[config.mk]
export PLATFORM = ihp-sg13g2
export DESIGN_NAME = e203_csr_acc_arb
export DESIGN_NICKNAME = d
export VERILOG_FILES = /design/src/rtl/e203_csr_acc_arb.sv
export SDC_FILE = /design/constraint.sdc
export NUM_CORES = 1
export LEC_CHECK = 0
export BUFFER_PORTS_ARGS = -buffer_cell sg13g2_buf_2
export CAP_MARGIN = 0
export CORE_ASPECT_RATIO = 1.75
export CORE_MARGIN = 20
export CORE_UTILIZATION = 55
export CTS_CLUSTER_DIAMETER = 200
export CTS_CLUSTER_SIZE = 4
export DETAILED_ROUTE_END_ITERATION = 7
export PLACE_DENSITY = 0.93
export SYNTH_ARGS = -nofsm -noshare
export SYNTH_HDL_FRONTEND = slang
export SYNTH_SLANG_ARGS = --single-unit
[constraint.sdc]
create_clock -name clk -period 3.6 [get_ports clk]
set_clock_uncertainty 0.15 [all_clocks]
set_input_delay 0.18 -clock clk [delete_from_list [all_inputs] [get_ports clk]]
set_output_delay 0.18 -clock clk [all_outputs]
set_load 0.01 [all_outputs]
[src/rtl/e203_csr_acc_arb.sv]
// e203_csr_acc_arb: shares the single CSR file port between the EXU CSR
// instruction path and the debug-module abstract-command path. Each granted
// request becomes a read phase, an optional write phase (write/set/clear
// merged here), and a held response carrying the old value and illegal flag.
module e203_csr_acc_arb #(
  parameter int STARVE_LIM = 4
) (
  input  logic        clk,
  input  logic        rst,
  input  logic        dbg_mode,

  input  logic        exu_req_valid,
  output logic        exu_req_ready,
  input  logic [1:0]  exu_req_op,
  input  logic [11:0] exu_req_idx,
  input  logic [31:0] exu_req_wdat,
  output logic        exu_rsp_valid,
  input  logic        exu_rsp_ready,
  output logic [31:0] exu_rsp_rdat,
  output logic        exu_rsp_ilgl,

  input  logic        dbg_req_valid,
  output logic        dbg_req_ready,
  input  logic [1:0]  dbg_req_op,
  input  logic [11:0] dbg_req_idx,
  input  logic [31:0] dbg_req_wdat,
  output logic        dbg_rsp_valid,
  input  logic        dbg_rsp_ready,
  output logic [31:0] dbg_rsp_rdat,
  output logic        dbg_rsp_ilgl,

  output logic        csr_ena,
  output logic        csr_rd_en,
  output logic        csr_wr_en,
  output logic [11:0] csr_idx,
  output logic [31:0] wbck_csr_dat,
  input  logic [31:0] read_csr_dat,
  input  logic        csr_access_ilgl
);

  typedef enum logic [1:0] {IDLE, READ, WRITE, RESP} state_t;

  localparam logic [1:0] OP_READ  = 2'b00;
  localparam logic [1:0] OP_WRITE = 2'b01;
  localparam logic [1:0] OP_SET   = 2'b10;
  localparam logic [1:0] OP_CLR   = 2'b11;

  localparam int            CW  = (STARVE_LIM < 1) ? 1 : $clog2(STARVE_LIM + 1);
  localparam logic [CW-1:0] LIM = CW'(STARVE_LIM);

  state_t        state;
  logic [CW-1:0] starve_cnt;
  logic          owner_dbg;
  logic [1:0]    op_q;
  logic [11:0]   idx_q;
  logic [31:0]   wdat_q;
  logic [31:0]   old_q;
  logic          ilgl_q;

  logic          prio_valid;
  logic          other_valid;
  logic          grant_other;
  logic          grant_any;
  logic          grant_dbg;
  logic [1:0]    req_op;
  logic [11:0]   req_idx;
  logic [31:0]   req_wdat;
  logic          no_write;
  logic          owner_rsp_ready;

  // Grant decision: priority side wins unless the waiting side is owed a turn.
  always_comb begin
    // NOTE: every signal written here gets a value on every path, so no latch is inferred.
    prio_valid  = dbg_mode ? dbg_req_valid : exu_req_valid;
    other_valid = dbg_mode ? exu_req_valid : dbg_req_valid;
    grant_other = other_valid && (!prio_valid || (starve_cnt == LIM));
    grant_any   = (state == IDLE) && !rst && (prio_valid || other_valid);
    // Priority side is dbg when dbg_mode=1, so the non-priority grant flips it.
    grant_dbg   = dbg_mode ^ grant_other;
    req_op      = grant_dbg ? dbg_req_op   : exu_req_op;
    req_idx     = grant_dbg ? dbg_req_idx  : exu_req_idx;
    req_wdat    = grant_dbg ? dbg_req_wdat : exu_req_wdat;
  end

  // Decide after the read phase whether a write strobe is needed at all.
  always_comb begin
    no_write        = csr_access_ilgl || (op_q == OP_READ) ||
                      (op_q[1] && (wdat_q == 32'h0));
    owner_rsp_ready = owner_dbg ? dbg_rsp_ready : exu_rsp_ready;
  end

  // Transaction sequencer and starvation counter.
  always_ff @(posedge clk) begin
    // NOTE: sequential state always uses non-blocking assignments so every register samples pre-edge values.
    if (rst) begin
      state      <= IDLE;
      starve_cnt <= '0;
      owner_dbg  <= 1'b0;
      op_q       <= '0;
      idx_q      <= '0;
      wdat_q     <= '0;
      old_q      <= '0;
      ilgl_q     <= 1'b0;
    end else begin
      case (state)
        IDLE: begin
          if (grant_any) begin
            owner_dbg <= grant_dbg;
            op_q      <= req_op;
            idx_q     <= req_idx;
            wdat_q    <= req_wdat;
            if (grant_other || !other_valid) starve_cnt <= '0;
            else                             starve_cnt <= starve_cnt + CW'(1);
            old_q     <= '0;
            // A debug request outside debug mode never reaches the CSR file.
            if (grant_dbg && !dbg_mode) begin
              ilgl_q <= 1'b1;
              state  <= RESP;
            end else begin
              ilgl_q <= 1'b0;
              state  <= READ;
            end
          end
        end
        READ: begin
          old_q  <= read_csr_dat;
          ilgl_q <= csr_access_ilgl;
          state  <= no_write ? RESP : WRITE;
        end
        WRITE: state <= RESP;
        RESP: begin
          if (owner_rsp_ready) state <= IDLE;
        end
        default: state <= IDLE;
      endcase
    end
  end

  // Port strobes, merged write data, request handshakes and held responses.
  always_comb begin
    exu_req_ready = grant_any && !grant_dbg;
    dbg_req_ready = grant_any &&  grant_dbg;

    csr_ena      = (state == READ) || (state == WRITE);
    csr_rd_en    = (state == READ);
    csr_wr_en    = (state == WRITE);
    csr_idx      = csr_ena ? idx_q : 12'h0;
    wbck_csr_dat = 32'h0;
    if (state == WRITE) begin
      case (op_q)
        OP_WRITE: wbck_csr_dat = wdat_q;
        OP_SET:   wbck_csr_dat = old_q | wdat_q;
        OP_CLR:   wbck_csr_dat = old_q & ~wdat_q;
        default:  wbck_csr_dat = 32'h0;
      endcase
    end

    exu_rsp_valid = (state == RESP) && !owner_dbg;
    dbg_rsp_valid = (state == RESP) &&  owner_dbg;
    exu_rsp_rdat  = exu_rsp_valid ? old_q : 32'h0;
    dbg_rsp_rdat  = dbg_rsp_valid ? old_q : 32'h0;
    exu_rsp_ilgl  = exu_rsp_valid && ilgl_q;
    dbg_rsp_ilgl  = dbg_rsp_valid && ilgl_q;
  end

endmodule
; ---- Word level (Yosys, flattened, before mapping)
; Cells that the tools add are included.
[classes]
bitwise_logic = 4
n_addsub = 1
n_mux = 22
reduce_logical = 30
eq_ne = 9
[op_table]
columns = cell, n
row1 = $mux W32, 5
row2 = $pmux W32 S3, 1
row3 = $pmux W32 S2, 1
row4 = $and A32 B32 Y32, 1
row5 = $logic_not A32 Y1, 1
row6 = $not A32 Y32, 1
row7 = $or A32 B32 Y32, 1
row8 = $mux W12, 2
row9 = $logic_and A1 B1 Y1, 11
row10 = $eq A2 B2 Y1 const B, 4
row11 = $mux W2, 4
row12 = $pmux W2 S4, 1
row13 = $logic_not A1 Y1, 6
row14 = $logic_or A1 B1 Y1, 6
row15 = $mux W1, 6
row16 = $reduce_and A2 Y1, 3
row17 = $eq A2 B1 Y1 const B, 2
row18 = $logic_not A2 Y1, 2
row19 = $ne A2 B2 Y1 const B, 2
row20 = $add A3 B1 Y3 const B, 1
row21 = $eq A3 B3 Y1 const B, 1
row22 = $mux W3, 1
row23 = $pmux W1 S2, 1
row24 = $reduce_bool A2 Y1, 1
row25 = $xor A1 B1 Y1, 1
[word_totals]
output_inout_bits = 117
regBits = 85
input_bits = 132

; ---- Depth between registers and ports, before layout
; Gate-level depths: netlist of run 1.
[depth]
depth_word = 9
mapped_depth = 7
mapped_depth_nobuf = 5

; ---- Worst setup path before layout of run 1
; No wires, ideal clock.
[synth_path]
kind = register -> output
start = register starve_cnt[0]
end = output port exu_req_ready
path_slack_ps = 2360
stages_incl_launch_ff = 7
path_buffers = 2
arrival_time_ps = 910
path_cell_list = dfrbpq_1 > nand2b_2 > o21ai_1 > a21oi_2 > buf_8 > buf_2 > nor2_1
[synth_via]
elab_chain_len = 6
[synth_lines]
columns = element, line
row1 = "start, declared", 52  ; logic [CW-1:0] starve_cnt;
row2 = "start signal, assigned", 113  ; else starve_cnt <= starve_cnt + CW'(1);
row3 = $eq A3 B3 Y1, 76  ; grant_other = other_valid && (!prio_valid || (starve_cnt == LIM));
row4 = $logic_or A1 B1 Y1, 76
row5 = $logic_and A1 B1 Y1, 76
row6 = $xor A1 B1 Y1, 79  ; grant_dbg = dbg_mode ^ grant_other;
row7 = $logic_not A1 Y1, 141  ; exu_req_ready = grant_any && !grant_dbg;
row8 = $logic_and A1 B1 Y1, 141
row9 = "end, declared", 13  ; output logic exu_req_ready,
; No other way between the ends.

; ---- Worst setup path after layout of run 1
[layout_path]
start = register state[1]
end = register wdat_q[1]
[layout_via]
elab_chain_len = 4
[layout_lines]
columns = element, line
row1 = "start, declared", 51  ; state_t state;
row2 = "start signal, assigned", 128  ; state <= no_write ? RESP : WRITE;
row3 = $logic_not A2 Y1 *, "77, 105"
row4 = $logic_and A1 B1 Y1 (2 in a row), 77  ; grant_any = (state == IDLE) && !rst && (prio_valid || other_valid);
row5 = $reduce_and A2 Y1 (no line) *, -
row6 = "end signal, assigned", 111  ; wdat_q <= req_wdat;
row7 = "end, declared", 56  ; logic [31:0] wdat_q;
; Mark *: on every way between the ends. The rest lies on a longest branch, timed or not.
; A chain may end at the register's enable or synchronous reset.

==> impl_metrics.py, run 1 <==
metrics = {
    "setup_path": {
        "rr_startpoint": "state[1]",
        "crit_required_ns": 3.63,
        "crit_path_end_kind": "register",
        "ws_path_type": "reg2reg",
        "r2r_path_end": "wdat_q[1]",
        "reg2regPathDepth": 6,
        "crit_path_start": "state[1]",
        "path_max_fanout": 8,
        "worst-endpoint-arrival_ns": 2.44,
        "timing.critical_path.from_type": "register",
        "reg2reg_slack_ns": 1.19,
    },
    "global_routing": {
        "antenna_found_initial": 0,
        "track_usage_pct": 15.9,
        "grt_first_pass_wirelength_mm": 56.0,
        "first_global_vias": 7256,
        "pin_count_of_the_biggest_net_entering_global_routing": 17,
        "grt_overflow": 0,
    },
    "sta": {
        "fin_crit_sh_pct": 67.0,
        "fmax_mhz": 415,
        "final.min_clock_period_ns": 2.41,
        "holdWs_ns": 0.0226,
        "endpoints_failing_setup": 0,
        "drv_fanout": 1,
        "maxSlewHeadroom_pct": 66.9,
        "final-hold-violation-count": 0,
        "worst_pin_slew_ns": 0.830,
        "rsz0062_at_grt": "false",
        "timing.final.max_slew_violations": 0,
        "setup_total_negative_slack_ns": 0,
    },
    "placement": {
        "post-dp-hpwl_mm": 25.5,
        "place_congestion": 0.622,
        "portBuffers": 248,
    },
    "detailed_routing": {
        "viasPerCell": 6.38,
        "detailedRoute.firstIterationViolations": 742,
        "wirelength_mm": 38.1,
        "detail-route-antenna-nets": 0,
        "drt-pass1-iter-count": 5,
        "wl_per_cell_um": 31.7,
        "drc": 0,
        "vias": 7677,
    },
    "die": {
        "die_y_um": 222,
        "rows": 47,
        "dieArea_um2": 32100,
        "fp.coreArea_um2": 18400,
        "io-pin-count": 249,
        "initial_utilization_pct": 56.7,
        "die_w_um": 144,
        "tap-cell-count": 0,
    },
    "hold_path": {
        "hold_path.class": "in2reg",
        "timing.hold.worst.start": "exu_req_wdat[12]",
        "hold_end": "wdat_q[12]",
        "worstHoldPathCells": 3,
    },
    "clock_network": {
        "htree_num_levels": 4,
        "clock_sinks": 85,
        "clock_tree.root_cell": "sg13g2_buf_8",
        "post_cts_resize_count": 0,
        "clk_transition_reported_paths_ns": 0.03,
        "tritoncts.num_buffers": 17,
        "worst_skew_pair.late_latency_ns": 0.30,
        "clock_path_buffers": 2,
        "cts_tree": "done",
    },
    "pwr": {
        "total_switching_power_uw": 617,
        "power_per_cell_area_nw_per_um2": 184,
        "power.leakage_nw": 325,
        "pwr-share-clk_pct": 34.1,
        "power_report.internal_total_mw": 2.28,
        "share_seq_of_total_power_pct": 49.3,
        "power.share.switching_pct": 21.3,
        "combPwrFrac_pct": 16.6,
        "vdd_drop_max_uv": 2360,
    },
    "final_layout": {
        "layout.cells.most_common_list": "sg13g2_buf_2, sg13g2_and2_1, sg13g2_dlygate4sd3_1",
        "layout.cells.most_common": "sg13g2_buf_2",
        "final_layout_size_suffix_gt1_share_pct": 22.3,
        "n_antenna_cell": 0,
        "final_nets": 1327,
        "area_growth_pct": 50.6,
        "area_of_the_multi_input_gates_um2": 5360,
        "ff_latch_area_um2": 4160,
        "filler_cell_count": 612,
    },
    "outcome": {
        "outcome": "finished with violations",
        "failed_checks": "max-fanout violations",
    },
    "synthesis": {
        "synth_cell_type_count": 29,
        "number_of_warning_messages_in_the_yosys_log": 1,
        "post_synth.cell_area_avg_um2": 14.6,
        "synth_area_um2": 10400,
        "yosysSeqAreaShare_pct": 39.9,
        "syn-instance-count": 716,
        "synth-seq-cells": 85,
    },
    "flow_run": {
        "cap_violations": 0,
    },
}
-- flip-flops by register name (all words and copies together) (netlist names) --
name,cells
owner_dbg,1
wdat_q,32
starve_cnt,3
op_q,2
old_q,32
ilgl_q,1
state,2
idx_q,12
-- what timing repair did --
| action | in CTS | in global routing |
|---|---|---|
| hold buffers | 113 | 0 |
| setup buffers | 0 | 0 |
| endpoints found under the hold margin | 79 | 0 |
-- worst max-delay path, cell delays in order (launching register included) --
cell                  delay [ns]
sg13g2_dfrbpq_1             0.24
sg13g2_nor4_1               0.70
sg13g2_buf_1                0.36
sg13g2_buf_1                0.23
sg13g2_o21ai_1              0.12
sg13g2_a21oi_1              0.09
sg13g2_dlygate4sd3_1        0.38
-- cell type report --
cell class	instances	area share, %
Clock buffer	17	4.76
Clock inverter	11	0.381
Inverter	13	0.461
Multi-Input combinational cell	547	34.1
Sequential cell	85	26.5
Tie cell	85	3.92
Timing Repair Buffer	446	29.9
-- synth_stat cells --
cell type	number	share of area, %
sg13g2_xnor2_1	1	0.14
sg13g2_nand2b_1	3	0.26
sg13g2_nand2b_2	1	0.14
sg13g2_and2_1	125	11
sg13g2_buf_2	13	1.1
sg13g2_inv_2	1	0.069
sg13g2_mux2_1	27	4.7
sg13g2_nor2b_1	4	0.35
sg13g2_nand4_1	1	0.10
sg13g2_nor2_1	73	5.1
sg13g2_and4_1	1	0.14
sg13g2_or3_1	1	0.12
sg13g2_nor4_1	9	0.94
sg13g2_nand3_1	8	0.69
sg13g2_a22oi_1	37	3.8
sg13g2_o21ai_1	65	5.6
sg13g2_dfrbpq_1	85	40
sg13g2_inv_1	12	0.63
sg13g2_a21oi_1	51	4.4
sg13g2_xor2_1	3	0.42
sg13g2_a221oi_1	55	7.6
sg13g2_buf_4	4	0.56
sg13g2_buf_16	1	0.43
sg13g2_a21oi_2	1	0.14
sg13g2_nand2_1	80	5.6
sg13g2_tiehi	1	0.069
sg13g2_buf_1	37	2.6
sg13g2_buf_8	15	3.4
sg13g2_and3_1	1	0.12
-- stage by stage --
stage / total power [mW] / setup slack (ns) / utilization (%) / instance area [um2] / cells
finish: 2.90 / 1.19 / 85.4 / 15700 / 1204
global route: 2.97 / 1.05 / 85.4 / 15700 / 1204
CTS: 2.86 / 1.32 / 85.4 / 15700 / 1204
detailed placement: 1.79 / 1.63 / 71.0 / 13100 / 1063
global placement: 1.78 / 1.68 / 71.0 / 13100 / 1063
floorplan: 1.66 / 2.36 / - / 11100 / 800
-- worst max-delay path by stage --
stage                         end  slack, ns  cells past startpoint
floorplan           exu_req_ready       2.36                      6
global placement        idx_q[10]       1.68                      7
detailed placement       idx_q[4]       1.63                      7
CTS                      idx_q[7]       1.32                      6
global route            wdat_q[1]       1.05                      6
finish                  wdat_q[1]       1.19                      6
-- per-layer routing --
metal | routed length, um | GRT usage (%) | vias up
Metal4 | 4710 | 3.70 | 8
Metal2 | 19200 | 44.4 | 3566
Metal5 | 29 | 0 | -
Metal1 | - | - | 3471
Metal3 | 14200 | 19.8 | 632
-- power by group through the flow --
stage | sequential (mW) | combinational (mW) | clock (mW)
floorplan | 1.41 | 0.250 | 0
global placement | 1.43 | 0.345 | 0
detailed placement | 1.43 | 0.355 | 0
CTS | 1.42 | 0.449 | 0.993
global route | 1.43 | 0.515 | 1.03
finish | 1.43 | 0.479 | 0.989
-- logic make-up after synthesis --
kind of cell / Yosys count / share of synthesized area [%]
simple gates: 307 / 24.4
compound gates: 209 / 21.7
flops: 85 / 39.9
buf+inv: 83 / 8.77
mux: 27 / 4.69
xor+xnor: 4 / 0.556
other cells: 1 / 0.0695
Power figures use the tool's default switching activity.
==> run 2, diff against run 1 <==
--- a/config.mk
+++ b/config.mk
@@ -5,15 +5,16 @@
 export SDC_FILE = /design/constraint.sdc
 export NUM_CORES = 1
 export LEC_CHECK = 0
+export ABC_AREA = 1
 export BUFFER_PORTS_ARGS = -buffer_cell sg13g2_buf_2
 export CAP_MARGIN = 0
 export CORE_ASPECT_RATIO = 1.75
 export CORE_MARGIN = 20
-export CORE_UTILIZATION = 55
+export CORE_UTILIZATION = 46
 export CTS_CLUSTER_DIAMETER = 200
 export CTS_CLUSTER_SIZE = 4
 export DETAILED_ROUTE_END_ITERATION = 7
-export PLACE_DENSITY = 0.93
+export PLACE_DENSITY = 0.84
 export SYNTH_ARGS = -nofsm -noshare
 export SYNTH_HDL_FRONTEND = slang
 export SYNTH_SLANG_ARGS = --single-unit
==> constraint.sdc (replaced) <==
create_clock -name clk -period 2.1 [get_ports clk]
set_clock_uncertainty 0.15 [all_clocks]
set_input_delay 0.105 -clock clk [delete_from_list [all_inputs] [get_ports clk]]
set_output_delay 0.105 -clock clk [all_outputs]
set_load 0.01 [all_outputs]
==> run 2 against run 1 <==
Against the previous run: critical endpoint is now wdat_q[8]; die area is 12% higher; via count is 7.1% lower; critical path type unchanged; setup slack worse by 1.1 ns; final cell count is 8.6% higher; clock-buffer cell count stayed put; sequential share of layout area is 0.29 points lower; hold slack better by 0.011 ns; area after synthesis is 3.5% lower; design area is 1.1% higher; the run still ends with max-fanout violations unresolved; first-iteration DRC count is 25% lower.
==> impl_metrics.py, run 2 <==
metrics = {
    "clock_network": {
        "tritoncts.num_buffers": 17,
        "htree_num_levels": 4,
        "clock_path_buffers": 2,
        "worst_skew_pair.late_latency_ns": 0.30,
        "clock_tree.root_cell": "sg13g2_buf_8",
        "clk_transition_reported_paths_ns": 0.03,
        "cts_tree": "done",
        "clock_sinks": 85,
    },
    "sta": {
        "setup_total_negative_slack_ns": 0,
        "worst_pin_slew_ns": 0.475,
        "holdWs_ns": 0.0339,
        "rsz0062_at_grt": "false",
        "final.min_clock_period_ns": 1.98,
        "final-hold-violation-count": 0,
        "endpoints_failing_setup": 0,
        "timing.final.max_slew_violations": 0,
        "maxSlewHeadroom_pct": 81.1,
        "fin_crit_sh_pct": 94.1,
        "drv_fanout": 1,
        "fmax_mhz": 506,
    },
    "synthesis": {
        "syn-instance-count": 791,
        "synth_largest_area_cell": "sg13g2_dfrbpq_1",
        "yosys.cell_count.top_type": "sg13g2_nor2_1",
        "synth_area_um2": 10100,
        "yosysSeqAreaShare_pct": 41.3,
        "post_synth.cell_area_avg_um2": 12.7,
        "number_of_warning_messages_in_the_yosys_log": 1,
        "yosys-top-cells-area": "sg13g2_dfrbpq_1, sg13g2_nor2_1, sg13g2_nand2_1, sg13g2_nor2b_1, sg13g2_nand4_1",
        "synth_cell_type_count": 24,
        "ys.flop_type": "sg13g2_dfrbpq_1",
        "netlist_top_cells_count": "sg13g2_nor2_1, sg13g2_nand2_1, sg13g2_nor2b_1",
        "synth-seq-cells": 85,
        "synth_top_cell_area_share_pct": 41.3,
    },
    "final_layout": {
        "layout.cells.most_common_list": "sg13g2_buf_2, sg13g2_nor2_1, sg13g2_dlygate4sd3_1",
        "final_layout_size_suffix_gt1_share_pct": 23.7,
        "reg.largest.list": "old_q x32, wdat_q x32, idx_q x12",
        "n_antenna_cell": 0,
        "final_nets": 1430,
        "layout.cells.most_common": "sg13g2_buf_2",
        "area_growth_pct": 57.8,
    },
    "setup_path": {
        "reg2reg_slack_ns": 0.12,
        "crit_path_end_kind": "register",
        "crit_path_start": "state[0]",
        "crit_required_ns": 2.12,
        "rr_startpoint": "state[0]",
        "timing.critical_path.from_type": "register",
        "path_max_fanout": 8,
        "worst-endpoint-arrival_ns": 2.00,
        "ws_path_type": "reg2reg",
    },
    "hold_path": {
        "hold_path.class": "in2reg",
        "timing.hold.worst.start": "rst",
    },
    "global_routing": {
        "grt_overflow": 0,
        "grt_first_pass_wirelength_mm": 49.5,
        "antenna_found_initial": 0,
        "first_global_vias": 6828,
        "track_usage_pct": 12.3,
        "pin_count_of_the_biggest_net_entering_global_routing": 17,
    },
    "pwr": {
        "total_power_mw": 5.13,
        "vdd_drop_max_uv": 5310,
        "power.leakage_nw": 476,
        "power_per_cell_area_nw_per_um2": 323,
    },
    "outcome": {
        "outcome": "finished with violations",
        "failed_checks": "max-fanout violations",
    },
    "placement": {
        "place_congestion": 0.595,
        "post-dp-hpwl_mm": 23.7,
        "portBuffers": 248,
    },
    "flow_run": {
        "cap_violations": 0,
    },
    "detailed_routing": {
        "viasPerCell": 5.46,
        "detail-route-antenna-nets": 0,
        "vias": 7130,
        "metal4_length_mm": 2.54,
        "drt-pass1-iter-count": 5,
        "wirelength_mm": 33.0,
        "sum_of_metal3_wire_segment_lengths_after_detailed_routing_mm": 13.7,
        "drt-metal2-wl_mm": 16.8,
        "detailedRoute.firstIterationViolations": 558,
        "drc": 0,
        "wl_per_cell_um": 25.3,
        "routed.top_layer": "Metal4",
    },
    "die": {
        "rows": 51,
        "fp.coreArea_um2": 21500,
        "io-pin-count": 249,
        "die_y_um": 236,
        "initial_utilization_pct": 47.0,
        "tap-cell-count": 0,
        "dieArea_um2": 35800,
        "die_w_um": 152,
    },
}
==> run 2: cell count changes in the layout (fill, tap and decap cells not counted), sizes merged, moves of 44 or more <==
cell / change
nor2: +128
and2: -125
inv: +47
a221oi: -55
nand2: +44
o21ai: -60
nor2b: +93
==> run 2: path summary, 6_finish.rpt <==
kind,to,cells past startpoint
worst min register to register,owner_dbg,2
worst min-delay path,wdat_q[1],3
worst max register to register,wdat_q[8],12
worst max-delay path,wdat_q[8],12
==> run 2: area by class of cell <==
class                           count  area (um2)
Sequential cell                    85        4160
Clock buffer                       17         749
Multi-Input combinational cell    588        4980
Tie cell                           85         617
Inverter                           60         339
Fill cell                         973        5560
Timing Repair Buffer              461        4990
Clock inverter                     11        59.9
==> run 2: cells by family after synthesis <==
logic type                count (synthesis)  share of synthesized area, %
and+or+nand+nor                         513                          42.0
DFF                                      85                          41.3
AOI/OAI and AO/OA                        73                          7.15
buffers and inverters                   117                          9.22
xor gates and xnor gates                  2                         0.288
other                                     1                        0.0720
==> run 2: metal layers <==
| metal | up-vias | global-route usage (%) |
|---|---|---|
| Metal5 | - | 0 |
| Metal4 | 0 | 1.11 |
| Metal3 | 381 | 17.4 |
| Metal2 | 3223 | 33.1 |
| Metal1 | 3526 | - |
==> run 2: critical path: stages, from the launching register on <==
cell and delay [ns]:
sg13g2_dfrbpq_1 0.21, sg13g2_inv_2 0.06, sg13g2_nand2_2 0.08, sg13g2_nor2_2 0.11
sg13g2_buf_2 0.12, sg13g2_buf_2 0.13, sg13g2_buf_2 0.13, sg13g2_buf_4 0.13
sg13g2_nand4_1 0.14, sg13g2_nand2_1 0.09, sg13g2_nor2_1 0.06, sg13g2_nor2_1 0.07
sg13g2_dlygate4sd3_1 0.39
==> run 2: through the flow <==
stage | util (%) | cell area, um2 | setup slack (ns) | cells
2_1_floorplan | - | 10700 | 0.908 | 875
3_3_place_gp | 60.3 | 12900 | 0.449 | 1146
3_5_place_dp | 60.3 | 12900 | 0.364 | 1146
4_1_cts | 73.8 | 15900 | 0.0222 | 1303
5_1_grt | 74.1 | 15900 | 0.0278 | 1307
6_report | 74.1 | 15900 | 0.125 | 1307
==> run 2: report_power, final <==
group          internal, mW  switching [mW]
clock                  1.15           0.543
sequential             2.36          0.0708
combinational         0.502           0.500
==> run 2: timing repair <==
item / 4_1_cts / 5_1_grt
setup buffers: 0 / 4
resized for setup: 0 / 12
endpoints found under the setup margin: 0 / 13
hold endpoints to repair: 84 / 0
hold buffers: 129 / 0
==> run 3, diff against run 2 <==
--- a/config.mk
+++ b/config.mk
@@ -14,7 +14,7 @@
 export CTS_CLUSTER_DIAMETER = 200
 export CTS_CLUSTER_SIZE = 4
 export DETAILED_ROUTE_END_ITERATION = 7
-export PLACE_DENSITY = 0.84
+export PLACE_DENSITY = 0.79
 export SYNTH_ARGS = -nofsm -noshare
 export SYNTH_HDL_FRONTEND = slang
 export SYNTH_SLANG_ARGS = --single-unit
==> run 3 against run 2 <==
Against the previous run: the run still ends with max-fanout violations unresolved; non-clock buffer count shrank 2; power shrank 0.65%; register-to-register slack gained 0.02 ns; fmax is essentially flat; setup slack lost 0.00080 ns; critical path depth is the same; hold slack lost 0.019 ns; clock power is essentially flat; clock-buffer cell count is the same; core utilization shrank 0.21 points; final cell count shrank 0.15%; flip-flop and latch count is the same; critical path type is now in2reg.
==> impl_metrics.py, run 3 (same netlist as run 2, synthesis figures left out) <==
metrics = {
    "outcome": {
        "outcome": "finished with violations",
        "failed_checks": "max-fanout violations",
    },
    "clock_network": {
        "cts_tree": "done",
        "clock_path_buffers": 2,
        "clock_tree.root_cell": "sg13g2_buf_8",
        "worst_skew_pair.late_latency_ns": 0.30,
        "htree_num_levels": 4,
        "tritoncts.num_buffers": 17,
        "clk_transition_reported_paths_ns": 0.03,
        "clock_sinks": 85,
    },
    "setup_path": {
        "crit_required_ns": 2.12,
        "worst-endpoint-arrival_ns": 2.00,
        "reg2regPathDepth": 10,
        "rr_startpoint": "state[1]",
        "r2r_path_end": "idx_q[5]",
        "timing.critical_path.from_type": "input port",
        "ws_path_type": "in2reg",
        "path_max_fanout": 8,
        "reg2reg_slack_ns": 0.14,
        "crit_path_end_kind": "register",
    },
    "final_layout": {
        "area_growth_pct": 57.3,
        "reg.largest.list": "old_q x32, wdat_q x32, idx_q x12",
        "filler_cell_count": 1004,
        "final_nets": 1428,
        "layout.cells.most_common": "sg13g2_buf_2",
        "n_antenna_cell": 0,
        "final_layout_size_suffix_gt1_share_pct": 23.1,
        "final_core_util_pct": 73.9,
        "area_of_the_multi_input_gates_um2": 4980,
        "layout.cells.most_common_list": "sg13g2_buf_2, sg13g2_nor2_1, sg13g2_dlygate4sd3_1",
        "stdcell_area_um2": 15900,
        "ff_latch_area_um2": 4160,
    },
    "hold_path": {
        "timing.hold.worst.start": "exu_rsp_ready",
        "hold_end": "state[1]",
        "worstHoldPathCells": 6,
        "hold_path.class": "in2reg",
    },
    "detailed_routing": {
        "detailedRoute.firstIterationViolations": 474,
        "drc": 0,
        "wl_per_cell_um": 24.0,
        "drt-pass1-iter-count": 5,
        "vias": 6867,
        "wirelength_mm": 31.3,
        "detail-route-antenna-nets": 0,
        "viasPerCell": 5.26,
    },
    "sta": {
        "endpoints_failing_setup": 0,
        "maxSlewHeadroom_pct": 82.4,
        "holdWs_ns": 0.0152,
        "drv_fanout": 1,
        "fmax_mhz": 506,
        "worst_pin_slew_ns": 0.441,
        "rsz0062_at_grt": "false",
        "final.min_clock_period_ns": 1.98,
        "final-hold-violation-count": 0,
        "finalWorstSetupSlack_ns": 0.124,
        "timing.final.max_slew_violations": 0,
        "setup_total_negative_slack_ns": 0,
        "fin_crit_sh_pct": 94.1,
    },
    "global_routing": {
        "first_global_vias": 6730,
        "grt_overflow": 0,
        "track_usage_pct": 11.7,
        "pin_count_of_the_biggest_net_entering_global_routing": 17,
        "antenna_found_initial": 0,
        "grt_first_pass_wirelength_mm": 47.0,
    },
    "die": {
        "tap-cell-count": 0,
        "dieArea_um2": 35800,
        "die_w_um": 152,
        "initial_utilization_pct": 47.0,
        "rows": 51,
        "fp.coreArea_um2": 21500,
        "die_y_um": 236,
        "io-pin-count": 249,
    },
    "pwr": {
        "power.leakage_nw": 475,
        "power_per_cell_area_nw_per_um2": 321,
        "vdd_drop_max_uv": 13500,
    },
    "flow_run": {
        "cap_violations": 0,
    },
    "placement": {
        "dp_slack_ns": 0.498,
        "placedInstanceArea_um2": 12900,
        "post-dp-hpwl_mm": 23.8,
        "portBuffers": 248,
        "place_congestion": 0.584,
    },
}
[run 3: critical path, stage by stage]
cell	delay, ns
sg13g2_dlygate4sd3_1	0.36
sg13g2_buf_2	0.13
sg13g2_inv_4	0.04
sg13g2_o21ai_1	0.07
sg13g2_nor2_2	0.16
sg13g2_buf_1	0.23
sg13g2_buf_1	0.21
sg13g2_nand4_1	0.16
sg13g2_nand2_1	0.06
sg13g2_nor2_1	0.04
sg13g2_dlygate4sd3_1	0.38
sg13g2_nor2_1	0.06
[run 3: layer usage]
metal,wire (um),part of all wire (%),vias to the layer above,track usage (%)
Metal4,1450,4.6,0,0.624
Metal3,13400,43,216,17.3
Metal2,16400,53,3122,30.8
Metal1,-,-,3529,-
Metal5,0,0,-,0
[run 3: area by class of cell]
type,count,area share (%)
clock inverter,11,0.377
sequential,85,26.3
clock buffer,17,4.72
tie,85,3.89
inverter,60,2.14
multi-input combinational,588,31.4
timing repair buffer,459,31.2
[run 3: through the flow]
step	std cells	total power, mW
floorplan	875	2.91
finish	1305	5.10
CTS	1301	5.09
global placement	1145	3.16
detailed placement	1145	3.17
global route	1305	5.29
[run 3: worst max path at each step]
stage,startpoint,to,slack [ns],depth (start not counted)
detailed placement,dbg_mode,idx_q[5],0.50,14
CTS,exu_req_valid,idx_q[5],0.10,15
finish,rst,idx_q[5],0.12,12
global placement,starve_cnt[0],idx_q[5],0.52,12
global route,state[0],idx_q[5],0.0001,10
floorplan,starve_cnt[0],idx_q[7],0.91,12
[run 3: timing repair]
item	CTS	global route
hold endpoints to repair	84	0
setup endpoints to repair	0	19
setup buffers	0	4
hold buffers	128	0
resized for setup	0	3
[run 3: report_power, final]
| part | switching (mW) | internal, mW |
|---|---|---|
| combinational | 0.483 | 0.499 |
| clock | 0.529 | 1.16 |
| sequential | 0.0702 | 2.36 |
